This design was run with modified .lib files in place of the original ASAP7 PDK's. Gate delays, capacitances and power were changed (see the excerpt below), so these are not the results of the original ASAP7. The PDK's .lef, .gds and wire RC files are unchanged.

<file path="src/rtl/run_sequencer.sv">
// Host-side run controller for the 8-bit accumulator core.
// Launches NUM_PROGS programs back-to-back and measures each one's cycle count.
// A watchdog ends any program that runs too long, and the block reports one
// result record per program.
module run_sequencer #(
  parameter int unsigned NUM_PROGS    = 3,
  parameter int unsigned PSEL_W       = 2,
  parameter int unsigned CNT_W        = 16,
  parameter int unsigned TIMEOUT      = 16'hFFFF,
  parameter int unsigned START_CYCLES = 2
) (
  input  logic              CLK,
  input  logic              RST_N,
  input  logic              req,
  input  logic              abort,
  input  logic              halt,
  output logic              start,
  output logic [PSEL_W-1:0] prog_sel,
  output logic              busy,
  output logic              result_valid,
  output logic [PSEL_W-1:0] result_prog,
  output logic [CNT_W-1:0]  result_cycles,
  output logic              result_timeout,
  output logic              done,
  output logic              error
);

  localparam int unsigned SC_W = (START_CYCLES > 1) ? $clog2(START_CYCLES) : 1;
  localparam logic [SC_W-1:0]   ScLast     = SC_W'(START_CYCLES - 1);
  localparam logic [PSEL_W-1:0] ProgLast   = PSEL_W'(NUM_PROGS - 1);
  localparam logic [CNT_W-1:0]  CntLast    = CNT_W'(TIMEOUT - 1);
  localparam logic [CNT_W-1:0]  CntTimeout = CNT_W'(TIMEOUT);

  typedef enum logic [2:0] {StIdle, StStart, StRun, StRecord, StDone} state_e;

  state_e            stateQ, stateD;
  logic [SC_W-1:0]   scntQ, scntD;
  logic [CNT_W-1:0]  cntQ, cntD;
  logic [PSEL_W-1:0] progSelD, resProgD;
  logic [CNT_W-1:0]  resCyclesD;
  logic              resTimeoutD, errorD, startD, busyD, resValidD, doneD;

  // Next-state, counters and result capture; outputs decoded from the next state
  always_comb begin
    stateD      = stateQ;
    scntD       = scntQ;
    cntD        = cntQ;
    progSelD    = prog_sel;
    resProgD    = result_prog;
    resCyclesD  = result_cycles;
    resTimeoutD = result_timeout;
    errorD      = error;
    unique case (stateQ)
      StIdle: begin
        if (req) begin
          progSelD = '0;
          errorD   = 1'b0;
          cntD     = '0;
          scntD    = '0;
          stateD   = StStart;
        end
      end
      StStart: begin
        if (abort) begin
          stateD = StIdle;
        end else if (scntQ == ScLast) begin
          stateD = StRun;
        end else begin
          scntD = scntQ + 1'b1;
        end
      end
      StRun: begin
        // cntQ == 0 only on the first RUN cycle, where a stale halt is ignored
        if (abort) begin
          stateD = StIdle;
        end else if (halt && (cntQ != '0)) begin
          resCyclesD  = cntQ;
          resTimeoutD = 1'b0;
          resProgD    = prog_sel;
          stateD      = StRecord;
        end else if (cntQ == CntLast) begin
          resCyclesD  = CntTimeout;
          resTimeoutD = 1'b1;
          resProgD    = prog_sel;
          errorD      = 1'b1;
          stateD      = StRecord;
        end else begin
          cntD = cntQ + 1'b1;
        end
      end
      StRecord: begin
        if (abort) begin
          stateD = StIdle;
        end else if (prog_sel == ProgLast) begin
          stateD = StDone;
        end else begin
          progSelD = prog_sel + 1'b1;
          cntD     = '0;
          scntD    = '0;
          stateD   = StStart;
        end
      end
      StDone: begin
        stateD = StIdle;
      end
      default: begin
        stateD = StIdle;
      end
    endcase
    startD    = (stateD == StStart);
    busyD     = (stateD == StStart) || (stateD == StRun) || (stateD == StRecord);
    resValidD = (stateD == StRecord);
    doneD     = (stateD == StDone);
  end

  // State, counters and all registered outputs
  always_ff @(posedge CLK or negedge RST_N) begin
    if (!RST_N) begin
      stateQ         <= StIdle;
      scntQ          <= '0;
      cntQ           <= '0;
      start          <= 1'b0;
      prog_sel       <= '0;
      busy           <= 1'b0;
      result_valid   <= 1'b0;
      result_prog    <= '0;
      result_cycles  <= '0;
      result_timeout <= 1'b0;
      done           <= 1'b0;
      error          <= 1'b0;
    end else begin
      stateQ         <= stateD;
      scntQ          <= scntD;
      cntQ           <= cntD;
      start          <= startD;
      prog_sel       <= progSelD;
      busy           <= busyD;
      result_valid   <= resValidD;
      result_prog    <= resProgD;
      result_cycles  <= resCyclesD;
      result_timeout <= resTimeoutD;
      done           <= doneD;
      error          <= errorD;
    end
  end

endmodule

</file>
<file path="config.mk">
export PLATFORM = asap7
export DESIGN_NAME = run_sequencer
export DESIGN_NICKNAME = d
export VERILOG_FILES = /design/src/rtl/run_sequencer.sv
export SDC_FILE = /design/constraint.sdc
export NUM_CORES = 1
export LEC_CHECK = 0
export BUFFER_PORTS_ARGS = -buffer_cell BUFx2_ASAP7_75t_R
export CAP_MARGIN = 20
export CORE_ASPECT_RATIO = 0.9
export CORE_MARGIN = 1.5
export CORE_UTILIZATION = 55
export CORNER = WC
export CTS_CLUSTER_SIZE = 40
export DETAILED_ROUTE_END_ITERATION = 10
export PLACE_DENSITY_LB_ADDON = 0.2
export SYNTH_ARGS = -nofsm -noshare
export SYNTH_HDL_FRONTEND = slang
export SYNTH_SLANG_ARGS = --single-unit
export WC_NLDM_LIB_FILES = /design/modified/asap7sc7p5t_AO_RVT_SS_nldm_211120.lib /design/modified/asap7sc7p5t_INVBUF_RVT_SS_nldm_220122.lib /design/modified/asap7sc7p5t_OA_RVT_SS_nldm_211120.lib /design/modified/asap7sc7p5t_SIMPLE_RVT_SS_nldm_211120.lib /design/modified/asap7sc7p5t_SEQ_RVT_SS_nldm_220123.lib
</file>
<file path="constraint.sdc">
# times in ps, capacitances in fF
create_clock -name CLK -period 640 [get_ports CLK]
set_clock_uncertainty 5 [all_clocks]
set_input_delay 64 -clock CLK [delete_from_list [all_inputs] [get_ports CLK]]
set_output_delay 64 -clock CLK [all_outputs]
set_load 1 [all_outputs]
</file>
<file path="asap7_excerpts/config.mk">
# Some lines of asap7/config.mk
# A value set with ?= is a default, which the design's own settings replace.
export DONT_USE_CELLS          = *x1p*_ASAP7* *xp*_ASAP7*
export DONT_USE_CELLS          += SDF* ICG*
export PLACE_DENSITY ?= 0.60
export MIN_ROUTING_LAYER       ?= M2
export MIN_CLK_ROUTING_LAYER   ?= M4
export MAX_ROUTING_LAYER       ?= M7
</file>
<file path="asap7_excerpts/tech.lef">
# Some lines of asap7/lef/asap7_tech_1x_201209.lef
LAYER M1
  TYPE ROUTING ;
  DIRECTION VERTICAL ;
  PITCH 0.036 ;
  WIDTH 0.018 ;
END M1
LAYER M2
  TYPE ROUTING ;
  DIRECTION HORIZONTAL ;
  WIDTH 0.018 ;
  PITCH 0.045 0.036 ;
END M2
LAYER M3
  TYPE ROUTING ;
  DIRECTION VERTICAL ;
  PITCH 0.036 ;
  WIDTH 0.018 ;
END M3
LAYER M4
  TYPE ROUTING ;
  DIRECTION HORIZONTAL ;
  PITCH 0.048 ;
  WIDTH 0.024 ;
END M4
LAYER M5
  TYPE ROUTING ;
  DIRECTION VERTICAL ;
  PITCH 0.048 ;
  WIDTH 0.024 ;
END M5
LAYER M6
  TYPE ROUTING ;
  DIRECTION HORIZONTAL ;
  PITCH 0.064 ;
  WIDTH 0.032 ;
END M6
LAYER M7
  TYPE ROUTING ;
  DIRECTION VERTICAL ;
  PITCH 0.064 ;
  WIDTH 0.032 ;
  TYPE ROUTING ;
  DIRECTION VERTICAL ;
END M7
# Some lines of asap7/lef/asap7sc7p5t_28_R_1x_220121a.lef
SITE asap7sc7p5t
  CLASS CORE ;
  SIZE 0.054 BY 0.270 ;
END asap7sc7p5t
</file>
<file path="asap7_excerpts/setRC.tcl">
# Some lines of asap7/setRC.tcl
# kohm/um and fF/um, for estimates until the routed wires are extracted.
set_layer_rc -layer M2 -resistance 4.62311E-02 -capacitance 1.84542E-01
set_layer_rc -layer M3 -resistance 3.63251E-02 -capacitance 1.53955E-01
set_layer_rc -layer M4 -resistance 2.03083E-02 -capacitance 1.89434E-01
set_layer_rc -layer M5 -resistance 1.93005E-02 -capacitance 1.71593E-01
set_layer_rc -layer M6 -resistance 1.18619E-02 -capacitance 1.76146E-01
set_layer_rc -layer M7 -resistance 1.25311E-02 -capacitance 1.47030E-01
set_wire_rc -signal -resistance 3.23151E-02 -capacitance 1.73323E-01
set_wire_rc -clock -resistance 5.13971E-02 -capacitance 1.44549E-01
</file>
<file path="asap7_excerpts/modified/cells.lib">
/* Modified .lib (not the original ASAP7 values) */
/* An excerpt, not the whole library; the values are the modified ones that the flow read. Cells:
   for some kinds of gate, the type with the most total area after synthesis of the first run. Some
   cells of the worst setup path after layout of the first run are included. Delay tables are given
   for some arcs of that path, cut to the rows and columns near its slews and loads. The other
   tables are samples, cut to their first index points. Units and nominal conditions, the same in
   each file, are given once. Other cells, attributes and tables are omitted. */
/* /design/modified/asap7sc7p5t_AO_RVT_SS_nldm_211120.lib (modified) */
library (asap7sc7p5t_AO_RVT_SS_nldm_211120) {
  delay_model : table_lookup;
  capacitive_load_unit (1,ff);
  leakage_power_unit : "1pW";
  time_unit : "1ps";
  voltage_unit : "1V";
  nom_voltage : 0.63;
  lu_table_template (delay_template_7x7_x1) {
    variable_1 : input_net_transition;
    variable_2 : total_output_net_capacitance;
  }
  power_lut_template (power_template_7x7_x1) {
    variable_1 : input_transition_time;
    variable_2 : total_output_net_capacitance;
  }
  cell (AOI22x1_ASAP7_75t_R) {
    area : 0.1458;
    leakage_power () {
      value : 2868.1;
    }
    pin (Y) {
      direction : output;
      function : "(!A1 * !B1) + (!A1 * !B2) + (!A2 * !B1) + (!A2 * !B2)";
      timing () {
        related_pin : "A1";
        timing_sense : negative_unate;
        timing_type : combinational;
        cell_rise (delay_template_7x7_x1) {
          index_1 ("5, 10, 20");
          index_2 ("0.72, 1.44");
          values ( \
            "14.1648, 17.9725", \
            "15.4205, 19.1523", \
            "17.8918, 21.5712" \
          );
        }
      }
      internal_power () {
        related_pin : "B2";
        when : "(!A1 * !A2 * B1)";
        rise_power (power_template_7x7_x1) {
          index_1 ("5, 10, 20");
          index_2 ("0.72, 1.44, 2.88");
          values ( \
            "0.247649, 0.249271, 0.250609", \
            "0.24422, 0.246376, 0.248959", \
            "0.23996, 0.242342, 0.24553" \
          );
        }
      }
    }
    pin (A1) {
      direction : input;
      capacitance : 0.928397;
    }
    pin (A2) {
      direction : input;
      capacitance : 1.05476;
    }
    pin (B1) {
      direction : input;
      capacitance : 0.84706;
    }
    pin (B2) {
      direction : input;
      capacitance : 0.976049;
    }
  }
}
/* /design/modified/asap7sc7p5t_INVBUF_RVT_SS_nldm_220122.lib (modified) */
library (asap7sc7p5t_INVBUF_RVT_SS_nldm_211120) {
  lu_table_template (delay_template_7x7_x1) {
    variable_1 : input_net_transition;
    variable_2 : total_output_net_capacitance;
  }
  power_lut_template (power_template_7x7_x1) {
    variable_1 : input_transition_time;
    variable_2 : total_output_net_capacitance;
  }
  cell (BUFx2_ASAP7_75t_R) {
    area : 0.0729;
    leakage_power () {
      value : 1338.99;
    }
    pin (Y) {
      direction : output;
      function : "A";
      timing () {
        related_pin : "A";
        timing_sense : positive_unate;
        timing_type : combinational;
        cell_rise (delay_template_7x7_x1) {
          index_1 ("5, 10");
          index_2 ("1.44, 2.88");
          values ( \
            "18.0613, 21.9816", \
            "19.4651, 23.4029" \
          );
        }
      }
    }
    pin (A) {
      direction : input;
      capacitance : 0.369745;
    }
  }
  cell (INVx1_ASAP7_75t_R) {
    area : 0.04374;
    leakage_power () {
      value : 735.444;
    }
    pin (Y) {
      direction : output;
      function : "!A";
      timing () {
        related_pin : "A";
        timing_sense : negative_unate;
        timing_type : combinational;
        cell_rise (delay_template_7x7_x1) {
          index_1 ("5, 10, 20");
          index_2 ("0.72, 1.44, 2.88");
          values ( \
            "8.74371, 12.8685, 21.0133", \
            "10.3008, 14.4541, 22.6082", \
            "13.3848, 17.6253, 25.7977" \
          );
        }
      }
      internal_power () {
        related_pin : "A";
        rise_power (power_template_7x7_x1) {
          index_1 ("5, 10, 20");
          index_2 ("0.72, 1.44, 2.88");
          values ( \
            "0.100672, 0.102226, 0.103331", \
            "0.0977945, 0.10001, 0.101312", \
            "0.094497, 0.0960285, 0.0976605" \
          );
        }
      }
    }
    pin (A) {
      direction : input;
      capacitance : 0.491951;
    }
  }
}
/* /design/modified/asap7sc7p5t_OA_RVT_SS_nldm_211120.lib (modified) */
library (asap7sc7p5t_OA_RVT_SS_nldm_211120) {
  lu_table_template (delay_template_7x7_x1) {
    variable_1 : input_net_transition;
    variable_2 : total_output_net_capacitance;
  }
  cell (OA21x2_ASAP7_75t_R) {
    area : 0.10206;
    pin (Y) {
      direction : output;
      function : "(A1 * B) + (A2 * B)";
      timing () {
        related_pin : "A1";
        timing_sense : positive_unate;
        timing_type : combinational;
        cell_fall (delay_template_7x7_x1) {
          index_1 ("40, 80");
          index_2 ("1.44, 2.88");
          values ( \
            "56.2388, 62.8821", \
            "65.9484, 72.9684" \
          );
        }
      }
      timing () {
        related_pin : "A2";
        timing_sense : positive_unate;
        timing_type : combinational;
        cell_fall (delay_template_7x7_x1) {
          index_1 ("20, 40");
          index_2 ("1.44, 2.88");
          values ( \
            "50.7115, 57.3885", \
            "58.526, 65.1695" \
          );
        }
      }
    }
    pin (A1) {
      direction : input;
      capacitance : 0.389884;
    }
    pin (A2) {
      direction : input;
      capacitance : 0.412622;
    }
    pin (B) {
      direction : input;
      capacitance : 0.404022;
    }
  }
  cell (OAI21x1_ASAP7_75t_R) {
    area : 0.11664;
    leakage_power () {
      value : 2081.04;
    }
    pin (Y) {
      direction : output;
      function : "(!A1 * !A2) + (!B)";
    }
    pin (A1) {
      direction : input;
      capacitance : 0.781462;
    }
    pin (A2) {
      direction : input;
      capacitance : 0.664519;
    }
    pin (B) {
      direction : input;
      capacitance : 0.887346;
    }
  }
}
/* /design/modified/asap7sc7p5t_SIMPLE_RVT_SS_nldm_211120.lib (modified) */
library (asap7sc7p5t_SIMPLE_RVT_SS_nldm_211120) {
  lu_table_template (delay_template_7x7_x1) {
    variable_1 : input_net_transition;
    variable_2 : total_output_net_capacitance;
  }
  cell (AND3x1_ASAP7_75t_R) {
    area : 0.08748;
    leakage_power () {
      value : 1613.35;
    }
    pin (Y) {
      direction : output;
      function : "(A * B * C)";
      timing () {
        related_pin : "A";
        timing_sense : positive_unate;
        timing_type : combinational;
        cell_rise (delay_template_7x7_x1) {
          index_1 ("5, 10, 20");
          index_2 ("0.72, 1.44");
          values ( \
            "23.3014, 27.5402", \
            "24.1809, 28.3948", \
            "26.1971, 30.4233" \
          );
        }
      }
    }
    pin (A) {
      direction : input;
      capacitance : 0.581588;
    }
    pin (B) {
      direction : input;
      capacitance : 0.541801;
    }
    pin (C) {
      direction : input;
      capacitance : 0.540964;
    }
  }
  cell (NAND2x1_ASAP7_75t_R) {
    area : 0.08748;
    leakage_power () {
      value : 887.313;
    }
    pin (Y) {
      direction : output;
      function : "(!A) + (!B)";
      timing () {
        related_pin : "A";
        timing_sense : negative_unate;
        timing_type : combinational;
        cell_rise (delay_template_7x7_x1) {
          index_1 ("5, 10, 20");
          index_2 ("0.72, 1.44, 2.88");
          values ( \
            "17.3606, 22.8654, 33.6431", \
            "19.2676, 24.8196, 35.6421", \
            "23.3705, 28.8889, 39.7117" \
          );
        }
      }
    }
    pin (A) {
      direction : input;
      capacitance : 0.702923;
    }
    pin (B) {
      direction : input;
      capacitance : 0.702577;
    }
  }
  cell (NOR2x1_ASAP7_75t_R) {
    area : 0.08748;
    leakage_power () {
      value : 1109.07;
    }
    pin (Y) {
      direction : output;
      function : "(!A * !B)";
      timing () {
        related_pin : "A";
        timing_sense : negative_unate;
        timing_type : combinational;
        cell_rise (delay_template_7x7_x1) {
          index_1 ("5, 10, 20");
          index_2 ("0.72, 1.44");
          values ( \
            "9.62184, 12.8304", \
            "10.748, 13.9804", \
            "12.6975, 15.954" \
          );
        }
      }
    }
    pin (A) {
      direction : input;
      capacitance : 0.959009;
    }
    pin (B) {
      direction : input;
      capacitance : 0.974767;
    }
  }
  cell (OR2x2_ASAP7_75t_R) {
    area : 0.08748;
    pin (Y) {
      direction : output;
      function : "(A) + (B)";
      timing () {
        related_pin : "A";
        timing_sense : positive_unate;
        timing_type : combinational;
        cell_fall (delay_template_7x7_x1) {
          index_1 ("20, 40");
          index_2 ("5.76, 11.52, 23.04");
          values ( \
            "58.0553, 74.5003, 105.474", \
            "63.3822, 79.8099, 110.802" \
          );
        }
      }
    }
    pin (A) {
      direction : input;
      capacitance : 0.41627;
    }
    pin (B) {
      direction : input;
      capacitance : 0.428402;
    }
  }
  cell (OR3x1_ASAP7_75t_R) {
    area : 0.08748;
    leakage_power () {
      value : 1225.77;
    }
    pin (Y) {
      direction : output;
      function : "(A) + (B) + (C)";
    }
    pin (A) {
      direction : input;
      capacitance : 0.483278;
    }
    pin (B) {
      direction : input;
      capacitance : 0.449595;
    }
    pin (C) {
      direction : input;
      capacitance : 0.450053;
    }
  }
  cell (OR4x1_ASAP7_75t_R) {
    area : 0.10206;
    pin (Y) {
      direction : output;
      function : "(A) + (B) + (C) + (D)";
      timing () {
        related_pin : "D";
        timing_sense : positive_unate;
        timing_type : combinational;
        cell_fall (delay_template_7x7_x1) {
          index_1 ("20, 40, 80");
          index_2 ("1.44, 2.88");
          values ( \
            "71.965, 82.9686", \
            "75.4466, 86.4417", \
            "81.51, 92.5451" \
          );
        }
      }
    }
    pin (A) {
      direction : input;
      capacitance : 0.487509;
    }
    pin (B) {
      direction : input;
      capacitance : 0.448694;
    }
    pin (C) {
      direction : input;
      capacitance : 0.445151;
    }
    pin (D) {
      direction : input;
      capacitance : 0.461952;
    }
  }
  cell (OR5x1_ASAP7_75t_R) {
    area : 0.11664;
    pin (Y) {
      direction : output;
      function : "(A) + (B) + (C) + (D) + (E)";
      timing () {
        related_pin : "E";
        timing_sense : positive_unate;
        timing_type : combinational;
        cell_fall (delay_template_7x7_x1) {
          index_1 ("40, 80");
          index_2 ("0.72, 1.44, 2.88");
          values ( \
            "83.7084, 91.423, 103.637", \
            "89.3502, 97.0356, 109.199" \
          );
        }
      }
    }
    pin (A) {
      direction : input;
      capacitance : 0.425091;
    }
    pin (B) {
      direction : input;
      capacitance : 0.38257;
    }
    pin (C) {
      direction : input;
      capacitance : 0.381211;
    }
    pin (D) {
      direction : input;
      capacitance : 0.382337;
    }
    pin (E) {
      direction : input;
      capacitance : 0.41507;
    }
  }
  cell (TIEHIx1_ASAP7_75t_R) {
    area : 0.04374;
    leakage_power () {
      value : 0.665827;
    }
    pin (H) {
      direction : output;
      function : "1";
    }
  }
  cell (XNOR2x2_ASAP7_75t_R) {
    area : 0.16038;
    leakage_power () {
      value : 3575.16;
    }
    pin (Y) {
      direction : output;
      function : "(A * B) + (!A * !B)";
      timing () {
        related_pin : "A";
        timing_sense : positive_unate;
        timing_type : combinational;
        when : "B";
        cell_rise (delay_template_7x7_x1) {
          index_1 ("5, 10, 20");
          index_2 ("1.44, 2.88, 5.76");
          values ( \
            "41.2492, 48.8617, 62.0148", \
            "42.961, 50.5763, 63.7307", \
            "46.335, 53.9363, 67.0948" \
          );
        }
      }
    }
    pin (A) {
      direction : input;
      capacitance : 0.721753;
    }
    pin (B) {
      direction : input;
      capacitance : 0.687033;
    }
  }
}
/* /design/modified/asap7sc7p5t_SEQ_RVT_SS_nldm_220123.lib (modified) */
library (asap7sc7p5t_SEQ_RVT_SS_nldm_220123) {
  lu_table_template (delay_template_7x7) {
    variable_1 : input_net_transition;
    variable_2 : total_output_net_capacitance;
  }
  power_lut_template (passive_power_template_7x1) {
    variable_1 : input_transition_time;
  }
  cell (DFFASRHQNx1_ASAP7_75t_R) {
    area : 0.37908;
    leakage_power () {
      value : 2722.99;
    }
    pin (QN) {
      direction : output;
      function : "IQN";
      timing () {
        related_pin : "CLK";
        timing_sense : non_unate;
        timing_type : rising_edge;
        cell_fall (delay_template_7x7) {
          index_1 ("20, 40, 80");
          index_2 ("1.44, 2.88, 5.76");
          values ( \
            "102.848, 118.188, 140.376", \
            "110.305, 125.655, 147.828", \
            "122.241, 137.592, 159.788" \
          );
        }
      }
    }
    pin (CLK) {
      direction : input;
      capacitance : 0.321147;
      internal_power () {
        when : "(!D * !RESETN * !SETN * !QN)";
        rise_power (passive_power_template_7x1) {
          index_1 ("5, 10");
          values ( \
            "0.131606, 0.130632" \
          );
        }
      }
    }
    pin (D) {
      direction : input;
      capacitance : 0.39058;
    }
    pin (RESETN) {
      direction : input;
      capacitance : 0.520979;
    }
    pin (SETN) {
      direction : input;
      capacitance : 0.759543;
    }
    ff (IQN,IQNN) {
      clear : "!SETN";
      clocked_on : "CLK";
      next_state : "!D";
      preset : "!RESETN";
    }
  }
}
</file>
(results with the modified .lib)
### After elaboration in Yosys (flattened, before gate mapping)

Index checks and enable logic that the tools add are counted.

* register bits: 46
* word-level logic and storage cells: 83
* bits of input ports: 5

* add/subtract/negate cells: 3
* bitwise logic cells: 1
* equal/unequal tests: 17
* multiplexer cells: 35
* reductions and logical operators: 15

Operators by type and width (number)
* two-way mux 16 bit: 8
* case mux 16 bit (3 select lines): 1
* two-way mux 3 bit: 8
* adder 16 x 1 -> 16 bit, second input constant: 1
* == test 16 bit, second input constant: 1
* != test 2 bit, second input constant: 8
* nonzero test 16 bit: 1
* == test 3 x 2 -> 1 bit, second input constant: 4
* case mux 3 bit (4 select lines): 1
* two-way mux 2 bit: 5
* AND reduction 5 bit: 2
* two-way mux 1 bit: 9
* AND reduction 7 bit: 1
* == test 3 x 1 -> 1 bit, second input constant: 2
* nonzero test 2 bit: 3
* nonzero test 3 bit: 2
* case mux 2 bit (2 select lines): 1
* AND reduction 4 bit: 1
* == test 3 bit, second input constant: 1
* zero test 3 bit: 1
* case mux 1 bit (3 select lines): 1
* AND reduction 3 bit: 1
* adder 2 x 1 -> 2 bit, second input constant: 1
* == test 2 bit, second input constant: 1
* other kinds (5): 6

### Depth between registers and ports, before layout

Gate-level depths: netlist of the first run.

* depth in word-level cells: 8
* mapped depth: 9
* mapped depth without buffers: 6

### Worst setup path before layout of the first run

No wires, ideal clock.

* path type: register to register
* start: register cntQ[5]
* end: register cntQ[8]
* arrival time: 550.9 ps
* buffers on the path: 3
* path slack: 73.2 ps
* cell stages (with the launch flop): 10
* cells stage by stage: DFFASRHQNx1 -> BUFx4f -> OR4x1 -> OR5x1 -> OA21x2 -> OR2x2 -> BUFx6f -> OA211x2 -> OA21x2 -> BUFx3

* longest elaborated chain between the ends: 5
* elaborated cells on any way between the ends: 11

RTL lines
* start: declaration: line 38 `logic [CNT_W-1:0] cntQ, cntD;`
* start signal: assignment: line 134 `cntQ <= cntD;`
* adder 16 x 1 -> 16 bit: line 88 `cntD = cntQ + 1'b1;`
* two-way mux 16 bit: line 81 `end else if (cntQ == CntLast) begin`
* two-way mux 16 bit: line 76 `end else if (halt && (cntQ != '0)) begin`
* two-way mux 16 bit: line 74 `if (abort) begin`
* case mux 16 bit (3 select lines): line 53 `unique case (stateQ)`

Parallel ways exist; a longest one is shown, timed or not. The select of a mux whose other input is x is not followed.
A chain may end at the register's enable or synchronous reset.

### Worst setup path in the final report of the first run

* start: register cntQ[11]
* end: register cntQ[8]

* longest elaborated chain between the ends: 4
* elaborated cells on any way between the ends: 6

RTL lines (line)
* nonzero test 16 bit: 76
* logical AND 1 bit: 76
* != test 2 bit (no source line)
* AND reduction 7 bit (no source line) (*)

Mark *: on every way between the ends. The rest lies on a longest branch, timed or not.

### The excerpt's cells in the synthesized netlist of the first run

Instances and area
* DFFASRHQNx1: number 45, total area 17.059 um^2
* AOI22x1: number 16, total area 2.333 um^2
* INVx1: number 51, total area 2.231 um^2
* BUFx2: number 27, total area 1.968 um^2
* NOR2x1: number 16, total area 1.400 um^2
* OR3x1: number 15, total area 1.312 um^2
* OAI21x1: number 11, total area 1.283 um^2
* AND3x1: number 14, total area 1.225 um^2
* OR5x1: number 5, total area 0.583 um^2
* OA21x2: number 5, total area 0.510 um^2
* OR4x1: number 4, total area 0.408 um^2
* OR2x2: number 4, total area 0.350 um^2
* NAND2x1: number 2, total area 0.175 um^2
* XNOR2x2: number 1, total area 0.160 um^2
* TIEHIx1: number 1, total area 0.044 um^2
* types not in the excerpt (12): number 50, total area 5.482 um^2
* total: number 267, total area 36.523 um^2

### Cell delays on the worst setup path of the routed design of the first run

Extracted parasitics: loads include the wires, and delays are computed at the effective capacitance, not at the whole load.

* path type: register to register
* launch clock arrival: 53.6 ps

Arcs
* DFFASRHQNx1: pins CLK->QN, edge in and out rise->fall, wire delay to the input 0.0 ps, input slew 37.5 ps, fanout 5, load 3.66 fF, arc delay 130.5 ps, output arrival 184.2 ps
* OR4x1: pins D->Y, edge in and out fall->fall, wire delay to the input 0.4 ps, input slew 74.6 ps, fanout 3, load 2.27 fF, arc delay 87.0 ps, output arrival 271.6 ps
* OR5x1: pins E->Y, edge in and out fall->fall, wire delay to the input 0.2 ps, input slew 43.7 ps, fanout 3, load 2.23 fF, arc delay 98.5 ps, output arrival 370.3 ps
* OA21x2: pins A1->Y, edge in and out fall->fall, wire delay to the input 0.1 ps, input slew 47.9 ps, fanout 4, load 2.71 fF, arc delay 63.9 ps, output arrival 434.3 ps
* OR2x2: pins A->Y, edge in and out fall->fall, wire delay to the input 0.2 ps, input slew 31.2 ps, fanout 8, load 6.62 fF, arc delay 62.9 ps, output arrival 497.5 ps
* OA211x2: pins C->Y, edge in and out fall->fall, wire delay to the input 1.4 ps, input slew 49.5 ps, fanout 1, load 0.62 fF, arc delay 85.3 ps, output arrival 584.2 ps
* OA21x2: pins A2->Y, edge in and out fall->fall, wire delay to the input 0.1 ps, input slew 25.4 ps, fanout 1, load 0.47 fF, arc delay 48.3 ps, output arrival 632.6 ps

* arrival time: 632.6 ps
* required time: 683.0 ps
* path slack: 50.4 ps

(results with the modified .lib)
==> results.sh, run 1 <==
export IMPL_coreArea_um2=64.5
export IMPL_path_clk_slew_ps=38
export IMPL_cts_buffer_depth=2
export IMPL_critPathCaptureType="register"
export IMPL_finalNetCount=331
export IMPL_io_pins=31
export IMPL_comb_power_share=0.407
export IMPL_m4_usage=0.0229
export IMPL_placementRows=28
export IMPL_wl_um=675
export IMPL_post_cts_setup_buffers=0
export IMPL_wl_per_cell_um=1.76
export IMPL_synth_cells=267
export IMPL_intPower_mw=0.0998
export IMPL_cts_made_buffers=5
export IMPL_leakagePower_nw=388
export IMPL_rsz0062_at_grt="no"
export IMPL_path_common_cell="OA21x2"
export IMPL_drt_initial_drc_count=92
export IMPL_power_density_nw_per_um2=3830
export IMPL_post_cts_resized=0
export IMPL_path_max_fanout=8
export IMPL_worst_slack_ps=50.4
export IMPL_m3_usage=0.133
export IMPL_hold_buffers=0
export IMPL_yosysUniqueCellTypes=27
export IMPL_start_util=0.566
export IMPL_post_route_util=0.653
export IMPL_insertedDiodeCount=0
export IMPL_drc_errors=0
export IMPL_die_area_um2=124
export IMPL_synth_fa_ha_area_frac=0
export IMPL_synth_comb_area_leader="simple AND/OR/NAND/NOR gates"
export IMPL_via_per_inst=6.78
export IMPL_hp_class="input pin to asynchronous set/reset pin"
export IMPL_cap_violations=0
export IMPL_outcome="finished, final reports clean"
export IMPL_hold_viol_final=0
export IMPL_cts_tree="built"
export IMPL_ys_seq_elements=45
export IMPL_synth_warnings=1
export IMPL_dr_pass1_iters=4
export IMPL_grt_busiest_layer="M2"
export IMPL_cp_num_buf_inv=0
export IMPL_finalCriticalPeriod_ps=590
export IMPL_place_congestion=0.546
export IMPL_drv_slew=0
export IMPL_p_sw_frac=0.379
export IMPL_synth_area_leaders="DFFASRHQNx1 47%, AOI22x1 6.4%, INVx1 6.1%"
export IMPL_htree_levels=2
export IMPL_drive_gt1_frac=0.214
export IMPL_finalSetupTns_ps=0
export IMPL_grt_pass1_wl_mm=1.13
export IMPL_critical_path_class="register to register"
export IMPL_wl_m4_um=65
export IMPL_hold_ws_ps=11.8
export IMPL_die_h_um=10.7
export IMPL_slowest_delay_ps=131
export IMPL_clock_sinks=45
export IMPL_p_seq_frac=0.340
export IMPL_max_freq_mhz=1700
export IMPL_grt_ovfl_total=0
export IMPL_dp_hpwl_um=491
export IMPL_drt_m2_wl_um=270
export IMPL_avgSynthCellArea_um2=0.137
export IMPL_grtUsagem2=0.165
export IMPL_synth_compound_area_share=0.198
export IMPL_nFillCells=343
export IMPL_crit_chain="OR4x1, OR5x1, OA21x2, OR2x2, OA211x2, OA21x2"
export IMPL_grt_max_degree=46
export IMPL_slowest_stage="DFFASRHQNx1"
export IMPL_power_switching_mw=0.0611
export IMPL_grtUsageTotal=0.0693
export IMPL_wl_m3_um=324
export IMPL_dp_slack_ps=55.4
export IMPL_synth_top_area_share=0.467
export IMPL_cp_arrival_ps=633
export IMPL_numPortBuffers=30
export IMPL_cts_root_buffer="BUFx2"
export IMPL_cp_required_ps=683
export IMPL_grt_pass1_vias=2342
export IMPL_synth_area_um2=36.5
export IMPL_antenna_left=0
export IMPL_yosysSeqAreaShare=0.467
export IMPL_yosys_area_share_simple=0.201
export IMPL_cp_top_family="simple AND/OR/NAND/NOR gates"
export IMPL_syn_to_final_growth_pct=15.4
export IMPL_slew_headroom=0.462
export IMPL_post_route_period_util=0.921
export IMPL_setup_violations=0
export IMPL_peakVddDrop_mv=1.62
export IMPL_dieWidth_um=11.6
export IMPL_yosysTopAreaCell="DFFASRHQNx1"
export IMPL_vias=2598
export IMPL_clock_latency_ps=55
export IMPL_startpoint_type="register"
export IMPL_synth_xor_area_share=0.00439
export IMPL_p_clk_frac=0.253
export IMPL_worst_slew_pin_slew_ps=172
[sequential cells by signal (all words and copies together) (netlist names), 2 cells and up]
signal,flops
result_cycles,16
cntQ,16
stateQ,2
result_prog,2
prog_sel,2
[Yosys cell counts]
| master | count |
|---|---|
| BUFx2 | 27 |
| BUFx4f | 2 |
| AND5x1 | 4 |
| AO21x1 | 12 |
| AOI21x1 | 3 |
| OR4x1 | 4 |
| AOI22x1 | 16 |
| AOI211x1 | 3 |
| NOR3x1 | 1 |
| NAND2x1 | 2 |
| OA21x2 | 5 |
| INVx1 | 51 |
| OA211x2 | 9 |
| AND3x1 | 14 |
| NOR2x1 | 16 |
| AND2x2 | 4 |
| AO221x1 | 1 |
| TIEHIx1 | 1 |
| OR2x2 | 4 |
| DFFASRHQNx1 | 45 |
| BUFx3 | 1 |
| BUFx6f | 1 |
| OR5x1 | 5 |
| OAI21x1 | 11 |
| AND4x1 | 9 |
| XNOR2x2 | 1 |
| OR3x1 | 15 |
[cell type report]
type | instances | area (um^2) | share of cell area
multi-input cells | 139 | 14.8 | 0.350
flip-flops and latches | 45 | 17.1 | 0.405
inverters | 51 | 2.23 | 0.0529
tie cells | 45 | 1.97 | 0.0467
clock inverters | 1 | 0.0729 | 0.00173
repair buffers | 39 | 3.50 | 0.0830
clock buffers | 7 | 0.919 | 0.0218
well taps | 56 | 1.63 | 0.0388
[per-layer routing]
metal	up-vias	part of all wire
M2	1459	0.40
M5	0	0.022
M1	963	-
M7	-	0
M6	0	0
M3	158	0.48
M4	18	0.096
[per-stage QoR]
step                      cells  total power, mW  cell area (um^2)
final                       383            0.161              42.1
after global routing        383            0.170              42.1
after CTS                   383            0.162              42.1
after detailed placement    375            0.122              41.1
after global placement      375            0.121              41.1
after floorplan             311            0.107              38.4
[worst register-to-register path, stage by stage (launching register included)]
cell and delay [ps]:
DFFASRHQNx1 131, OR4x1 87, OR5x1 99, OA21x2 64, OR2x2 63, OA211x2 87, OA21x2 48
[layout by cell type (no fill, tap or decap), types with 2 or more instances in the layout]
cell | synthesis | layout
OAI21x1 | 11 | 11
OR5x1 | 5 | 5
BUFx6f | 1 | 9
DFFASRHQNx1 | 45 | 45
OA211x2 | 9 | 9
NAND2x1 | 2 | 2
OA21x2 | 5 | 5
NOR2x1 | 16 | 16
INVx1 | 51 | 51
AND3x1 | 14 | 14
AND4x1 | 9 | 9
BUFx2 | 27 | 35
AOI22x1 | 16 | 16
AND2x2 | 4 | 4
AO21x1 | 12 | 12
OR4x1 | 4 | 4
AOI211x1 | 3 | 3
AND5x1 | 4 | 4
OR3x1 | 15 | 15
OR2x2 | 4 | 4
TIEHIx1 | 1 | 45
AOI21x1 | 3 | 3
[logic make-up after synthesis]
logic type,after synthesis
buf+inv,82
xor+xnor,1
other cells,1
compound gates,60
flops,45
simple gates,78
[power by group through the flow]
stage | Combinational, mW | Sequential (mW) | Clock, mW
global placement | 0.0656 | 0.0555 | 0
floorplan | 0.0534 | 0.0532 | 0
finish | 0.0656 | 0.0548 | 0.0409
CTS | 0.0663 | 0.0548 | 0.0412
detailed placement | 0.0660 | 0.0556 | 0
global route | 0.0705 | 0.0558 | 0.0434
[final timing paths]
check,from,to,slack [ps],depth (start not counted)
hold / removal,RST_N,result_cycles[4]$_DFFE_PN0P_,12,1
setup reg to reg,cntQ[11]$_DFFE_PN0P_,cntQ[8]$_DFFE_PN0P_,50,6
min in group CLK,abort,done$_DFF_PN0_,26,3
setup / recovery,cntQ[11]$_DFFE_PN0P_,cntQ[8]$_DFFE_PN0P_,50,6
hold reg to reg,result_cycles[12]$_DFFE_PN0P_,result_cycles[12]$_DFFE_PN0P_,79,1
max in group asynchronous,RST_N,result_cycles[7]$_DFFE_PN0P_,568,1
Power figures use the tool's default switching activity.
==> inputs of run 2 (changes only) <==
Settings changed: CORE_MARGIN 1.5 to 1, CORE_UTILIZATION 55 to 59.
(results with the modified .lib)
==> run 2 against run 1 <==
Net effect:
- worst hold slack better by 9.4 ps
- wire length is 1.3% lower
- via count is 0.54% lower
- register-to-register slack worse by 4 ps
- die area is 22% lower
- fmax is 0.63% lower
- highest routed layer unchanged
- global-route usage is 1.7 points higher
- worst setup slack worse by 3.7 ps
- combinational power hardly changed
- sequential share of layout area is 0.098 points lower
==> results.sh, run 2 (same netlist as run 1, synthesis figures left out) <==
export IMPL_power_density_nw_per_um2=3370
export IMPL_worst_slack_ps=46.7
export IMPL_antenna_left=0
export IMPL_syn_to_final_growth_pct=15.6
export IMPL_cap_violations=0
export IMPL_finalNetCount=336
export IMPL_dr_pass1_iters=4
export IMPL_hold_viol_final=0
export IMPL_path_common_cell="OA21x2"
export IMPL_place_congestion=0.542
export IMPL_path_clk_slew_ps=35
export IMPL_vias=2584
export IMPL_setup_violations=0
export IMPL_dp_slack_ps=55.9
export IMPL_layout_common_cells="51 x INVx1, 45 x DFFASRHQNx1, 45 x TIEHIx1, 35 x BUFx2"
export IMPL_hp_class="input pin to asynchronous set/reset pin"
export IMPL_dieWidth_um=10.3
export IMPL_rsz0062_at_grt="no"
export IMPL_numPortBuffers=30
export IMPL_slowest_stage="DFFASRHQNx1"
export IMPL_layout_area_seq_um2=17.1
export IMPL_drive_gt1_frac=0.221
export IMPL_startpoint="cntQ[4]$_DFFE_PN0P_"
export IMPL_r2r_cells=6
export IMPL_dp_hpwl_um=492
export IMPL_drc_errors=0
export IMPL_crit_chain="OR4x1, OR5x1, OA21x2, OR2x2, OA211x2, OA21x2"
export IMPL_worst_slew_pin_slew_ps=180
export IMPL_slew_headroom=0.437
export IMPL_finalCriticalPeriod_ps=593
export IMPL_post_cts_setup_buffers=0
export IMPL_final_common_cell="INVx1"
export IMPL_io_pins=31
export IMPL_max_freq_mhz=1690
export IMPL_peakVddDrop_mv=0.834
export IMPL_finalSetupTns_ps=0
export IMPL_cts_tree="built"
export IMPL_wl_per_cell_um=1.73
export IMPL_coreArea_um2=60.2
export IMPL_grt_max_degree=46
export IMPL_cp_arrival_ps=633
export IMPL_leakagePower_nw=396
export IMPL_cts_made_buffers=5
export IMPL_startpoint_type="register"
export IMPL_reg2reg_from="cntQ[4]$_DFFE_PN0P_"
export IMPL_clock_latency_ps=52
export IMPL_cts_root_buffer="BUFx2"
export IMPL_post_route_period_util=0.927
export IMPL_die_area_um2=97.4
export IMPL_grt_pass1_vias=2361
export IMPL_slowest_delay_ps=111
export IMPL_reg2reg_slack_ps=47
export IMPL_critPathCaptureType="register"
export IMPL_clock_sinks=45
export IMPL_drt_initial_drc_count=39
export IMPL_grtUsageTotal=0.0858
export IMPL_critical_path_class="register to register"
export IMPL_placementRows=27
export IMPL_cts_buffer_depth=2
export IMPL_r2r_end="cntQ[8]$_DFFE_PN0P_"
export IMPL_wl_um=666
export IMPL_cp_required_ps=680
export IMPL_path_max_fanout=10
export IMPL_start_util=0.606
export IMPL_hold_buffers=0
export IMPL_via_per_inst=6.73
export IMPL_grt_ovfl_total=0
export IMPL_die_h_um=9.46
export IMPL_insertedDiodeCount=0
export IMPL_grt_pass1_wl_mm=1.08
export IMPL_htree_levels=2
export IMPL_outcome="finished, final reports clean"
export IMPL_multi_input_area_um2=14.8
export IMPL_post_cts_resized=0
export IMPL_reg_top3="cntQ (16), result_cycles (16)"
export IMPL_drv_slew=0
export IMPL_post_route_util=0.701
export IMPL_nFillCells=334
run 2: cell types whose count changed in the layout (fill, tap and decap cells not counted):
cell    previous run  this run
INVx3              1         0
INVx2              0         1
BUFx4f             1         0
BUFx24             1         0
BUFx6f             9        14
run 2: final cells by class:
cell class / instances / area share
Sequential cell: 45 / 0.404
Tap cell: 54 / 0.0373
Clock inverter: 1 / 0.00138
Timing Repair Buffer: 44 / 0.100
Tie cell: 45 / 0.0466
Multi-Input combinational cell: 139 / 0.349
Clock buffer: 5 / 0.00863
Inverter: 51 / 0.0528
run 2: report_power, final:
group | leakage (nW) | internal (mW) | switching [mW] | total [mW]
registers | 70.7 | 0.0443 | 0.0101 | 0.0545
clock network | 4.08 | 0.00749 | 0.0148 | 0.0223
logic | 321 | 0.0316 | 0.0337 | 0.0657
run 2: how the worst max path moves through the flow:
stage	endpoint	cells after the start
2_1_floorplan	cntQ[8]$_DFFE_PN0P_	9
3_3_place_gp	cntQ[8]$_DFFE_PN0P_	6
3_5_place_dp	cntQ[8]$_DFFE_PN0P_	6
4_1_cts	cntQ[8]$_DFFE_PN0P_	6
5_1_grt	cntQ[8]$_DFFE_PN0P_	6
6_report	cntQ[8]$_DFFE_PN0P_	6
run 2: routing by layer:
layer  global-route usage  routed length [um]  part of all wire
M7                      0                   0                 0
M6                      0                   0                 0
M5                 0.0239                  18             0.027
M4                 0.0224                  69              0.10
M3                  0.184                 340              0.51
M2                  0.187                 237              0.36
run 2: metrics by stage:
stage / power (mW) / instances / cell area (um^2) / hold WS [ps]
after floorplan: 0.107 / 311 / 38.4 / 28.5
after global placement: 0.120 / 378 / 41.8 / 79.3
after detailed placement: 0.121 / 378 / 41.8 / 79.9
after CTS: 0.143 / 384 / 42.2 / 22.5
after global routing: 0.150 / 384 / 42.2 / 22.4
final: 0.142 / 384 / 42.2 / 21.3
run 2: worst max-delay path, delay by kind of cell (launching register included):
family,cells,cell delay (ps)
AND/OR/NAND/NOR,3,263
flip-flops,1,111
AO/OA/AOI/OAI,3,206
==> inputs of run 3 (changes only) <==
Settings changed: ABC_AREA from default to 1, CORE_ASPECT_RATIO 0.9 to 1.5.
(results with the modified .lib)
==> run 3 against run 2 <==
Net effect:
- first-iteration DRC count down 21%
- non-clock buffer count decreased by 14
- critical path depth rose by 2
- largest cell class unchanged
- design area grew 4.7%
- worst setup slack better by 110 ps
- worst hold slack lost 4.7 ps
- final cell count grew 14%
- sequential cell count did not move
- synthesized cell count rose by 11%
- register-to-register slack better by 110 ps
==> results.sh, run 3 <==
export IMPL_numPortBuffers=30
export IMPL_ys_top_cells_by_count="70 x INVx1, 46 x NOR2x1, 45 x DFFASRHQNx1"
export IMPL_yosysSeqAreaShare=0.441
export IMPL_reg2reg_slack_ps=156
export IMPL_synth_cells=297
export IMPL_die_area_um2=103
export IMPL_yosysTopAreaCell="DFFASRHQNx1"
export IMPL_grt_pass1_wl_mm=1.08
export IMPL_yosysMostFrequentCell="INVx1"
export IMPL_leakagePower_nw=351
export IMPL_die_h_um=11.9
export IMPL_synth_top_area_share=0.441
export IMPL_grt_ovfl_total=0
export IMPL_power_switching_mw=0.129
export IMPL_cts_made_buffers=5
export IMPL_peakVddDrop_mv=1.88
export IMPL_slew_headroom=0.384
export IMPL_clock_latency_ps=55
export IMPL_hp_class="input pin to asynchronous set/reset pin"
export IMPL_hold_buffers=0
export IMPL_grt_max_degree=46
export IMPL_drc_errors=0
export IMPL_dr_pass1_iters=2
export IMPL_critical_path_class="register to register"
export IMPL_final_common_cell="INVx1"
export IMPL_drt_initial_drc_count=31
export IMPL_critPathCaptureType="register"
export IMPL_ys_flop_type="DFFASRHQNx1"
export IMPL_reg_top3="cntQ (16), result_cycles (16)"
export IMPL_wl_um=621
export IMPL_post_route_period_util=0.757
export IMPL_p_sw_frac=0.482
export IMPL_cts_buffer_depth=2
export IMPL_slowest_stage="DFFASRHQNx1"
export IMPL_intPower_mw=0.138
export IMPL_r2r_cells=8
export IMPL_hold_ws_ps=16.5
export IMPL_placementRows=36
export IMPL_post_cts_setup_buffers=0
export IMPL_drive_gt1_frac=0.183
export IMPL_yosysUniqueCellTypes=25
export IMPL_avgSynthCellArea_um2=0.130
export IMPL_antenna_left=0
export IMPL_path_max_fanout=32
export IMPL_cts_tree="built"
export IMPL_htree_levels=2
export IMPL_async_reset_ff_frac=1.00
export IMPL_coreArea_um2=63.5
export IMPL_comb_power_share=0.551
export IMPL_power_mw=0.268
export IMPL_ys_seq_elements=45
export IMPL_slowest_delay_ps=128
export IMPL_via_per_inst=5.68
export IMPL_hold_viol_final=0
export IMPL_io_pins=31
export IMPL_place_congestion=0.541
export IMPL_r2r_end="cntQ[10]$_DFFE_PN0P_"
export IMPL_grtUsageTotal=0.0809
export IMPL_reg2reg_from="done$_DFF_PN0_"
export IMPL_startpoint="done$_DFF_PN0_"
export IMPL_outcome="finished, final reports clean"
export IMPL_grt_pass1_vias=2436
export IMPL_synth_warnings=1
export IMPL_dp_hpwl_um=481
export IMPL_dieWidth_um=8.61
export IMPL_post_cts_resized=0
export IMPL_finalCriticalPeriod_ps=484
export IMPL_path_common_cell="NOR2x1"
export IMPL_synth_area_leaders="DFFASRHQNx1 44%, NOR2x1 10%, INVx1 7.9%"
export IMPL_finalSetupTns_ps=0
export IMPL_start_util=0.609
export IMPL_p_seq_frac=0.345
export IMPL_worst_slew_pin_slew_ps=197
export IMPL_power_density_nw_per_um2=6060
export IMPL_crit_chain="NAND2x1, NOR2x1, INVx2, AOI21x1, NOR2x1, NOR2x2, AND2x2, NOR2x1"
export IMPL_wl_per_cell_um=1.42
export IMPL_setup_violations=0
export IMPL_cp_required_ps=658
export IMPL_path_clk_slew_ps=39
export IMPL_vias=2486
export IMPL_worst_slack_ps=156
export IMPL_finalNetCount=370
export IMPL_dp_slack_ps=167
export IMPL_syn_to_final_growth_pct=14.3
export IMPL_cts_root_buffer="BUFx2"
export IMPL_rsz0062_at_grt="no"
export IMPL_p_clk_frac=0.104
export IMPL_cp_arrival_ps=503
export IMPL_layout_common_cells="70 x INVx1, 46 x NOR2x1, 45 x DFFASRHQNx1, 45 x TIEHIx1, 36 x BUFx2"
export IMPL_max_freq_mhz=2060
export IMPL_synth_area_um2=38.7
export IMPL_cap_violations=0
export IMPL_startpoint_type="register"
export IMPL_insertedDiodeCount=0
export IMPL_post_route_util=0.696
export IMPL_drv_slew=0
export IMPL_clock_sinks=45
## run 3: changes by cell type after synthesis, sizes merged, moves of 8 or more
cell / previous run / this run
AND2: 4 / 18
AND4: 9 / 1
AOI21: 3 / 25
BUF: 31 / 13
INV: 51 / 74
NAND2: 2 / 12
NOR2: 16 / 48
OA211: 9 / 0
OAI21: 11 / 2
OR3: 15 / 4
## run 3: metal layers
metal | wire length (um) | vias to the layer above | global-route usage
M1 | - | 996 | -
M2 | 225 | 1365 | 0.162
M3 | 331 | 101 | 0.183
M4 | 41 | 24 | 0.0197
M5 | 23 | 0 | 0.0276
M6 | 0 | 0 | 0
M7 | 0 | - | 0
## run 3: cell families (layout without fill, tap and decap cells)
logic type | Yosys count | after routing | synth area share
AND/OR/NAND/NOR | 109 | 109 | 0.266
flip-flops | 45 | 45 | 0.441
other | 1 | 45 | 0.00113
AO/OA/AOI/OAI | 54 | 54 | 0.169
XOR/XNOR | 1 | 1 | 0.00415
buffers and inverters | 87 | 112 | 0.119
## run 3: metrics by stage
step | instances | instance area, um^2
2_1_floorplan | 341 | 40.6
3_3_place_gp | 430 | 43.6
3_5_place_dp | 430 | 43.6
4_1_cts | 438 | 44.2
5_1_grt | 438 | 44.2
6_report | 438 | 44.2
## run 3: power groups by stage
stage	Sequential (mW)	Combinational, mW	Clock (mW)
detailed placement	0.0939	0.148	0
floorplan	0.0841	0.136	0
finish	0.0924	0.148	0.0278
global route	0.0954	0.157	0.0298
global placement	0.0934	0.146	0
CTS	0.0929	0.149	0.0282
## run 3: area by class of cell
class                      count  area (um^2)
tie                           45         1.97
clock inverter                 1       0.0729
inverter                      74         3.30
clock buffer                   7        0.554
timing repair buffer          30         2.19
fill                         377         19.3
multi-input combinational    164         17.0
tap                           72         2.10
sequential                    45         17.1
## run 3: worst max path at each step
stage	end	cells after the start
finish	cntQ[10]$_DFFE_PN0P_	8
floorplan	result_cycles[5]$_DFFE_PN0P_	9
detailed placement	cntQ[11]$_DFFE_PN0P_	8
global route	cntQ[11]$_DFFE_PN0P_	8
global placement	cntQ[10]$_DFFE_PN0P_	8
CTS	cntQ[10]$_DFFE_PN0P_	8
## run 3: worst max-delay path: cells and delay by family (launching register included)
| family | cells | cell delay (ps) |
|---|---|---|
| AOI/OAI and AO/OA | 1 | 33 |
| buffers and inverters | 1 | 58 |
| DFF | 1 | 128 |
| and+or+nand+nor | 6 | 224 |
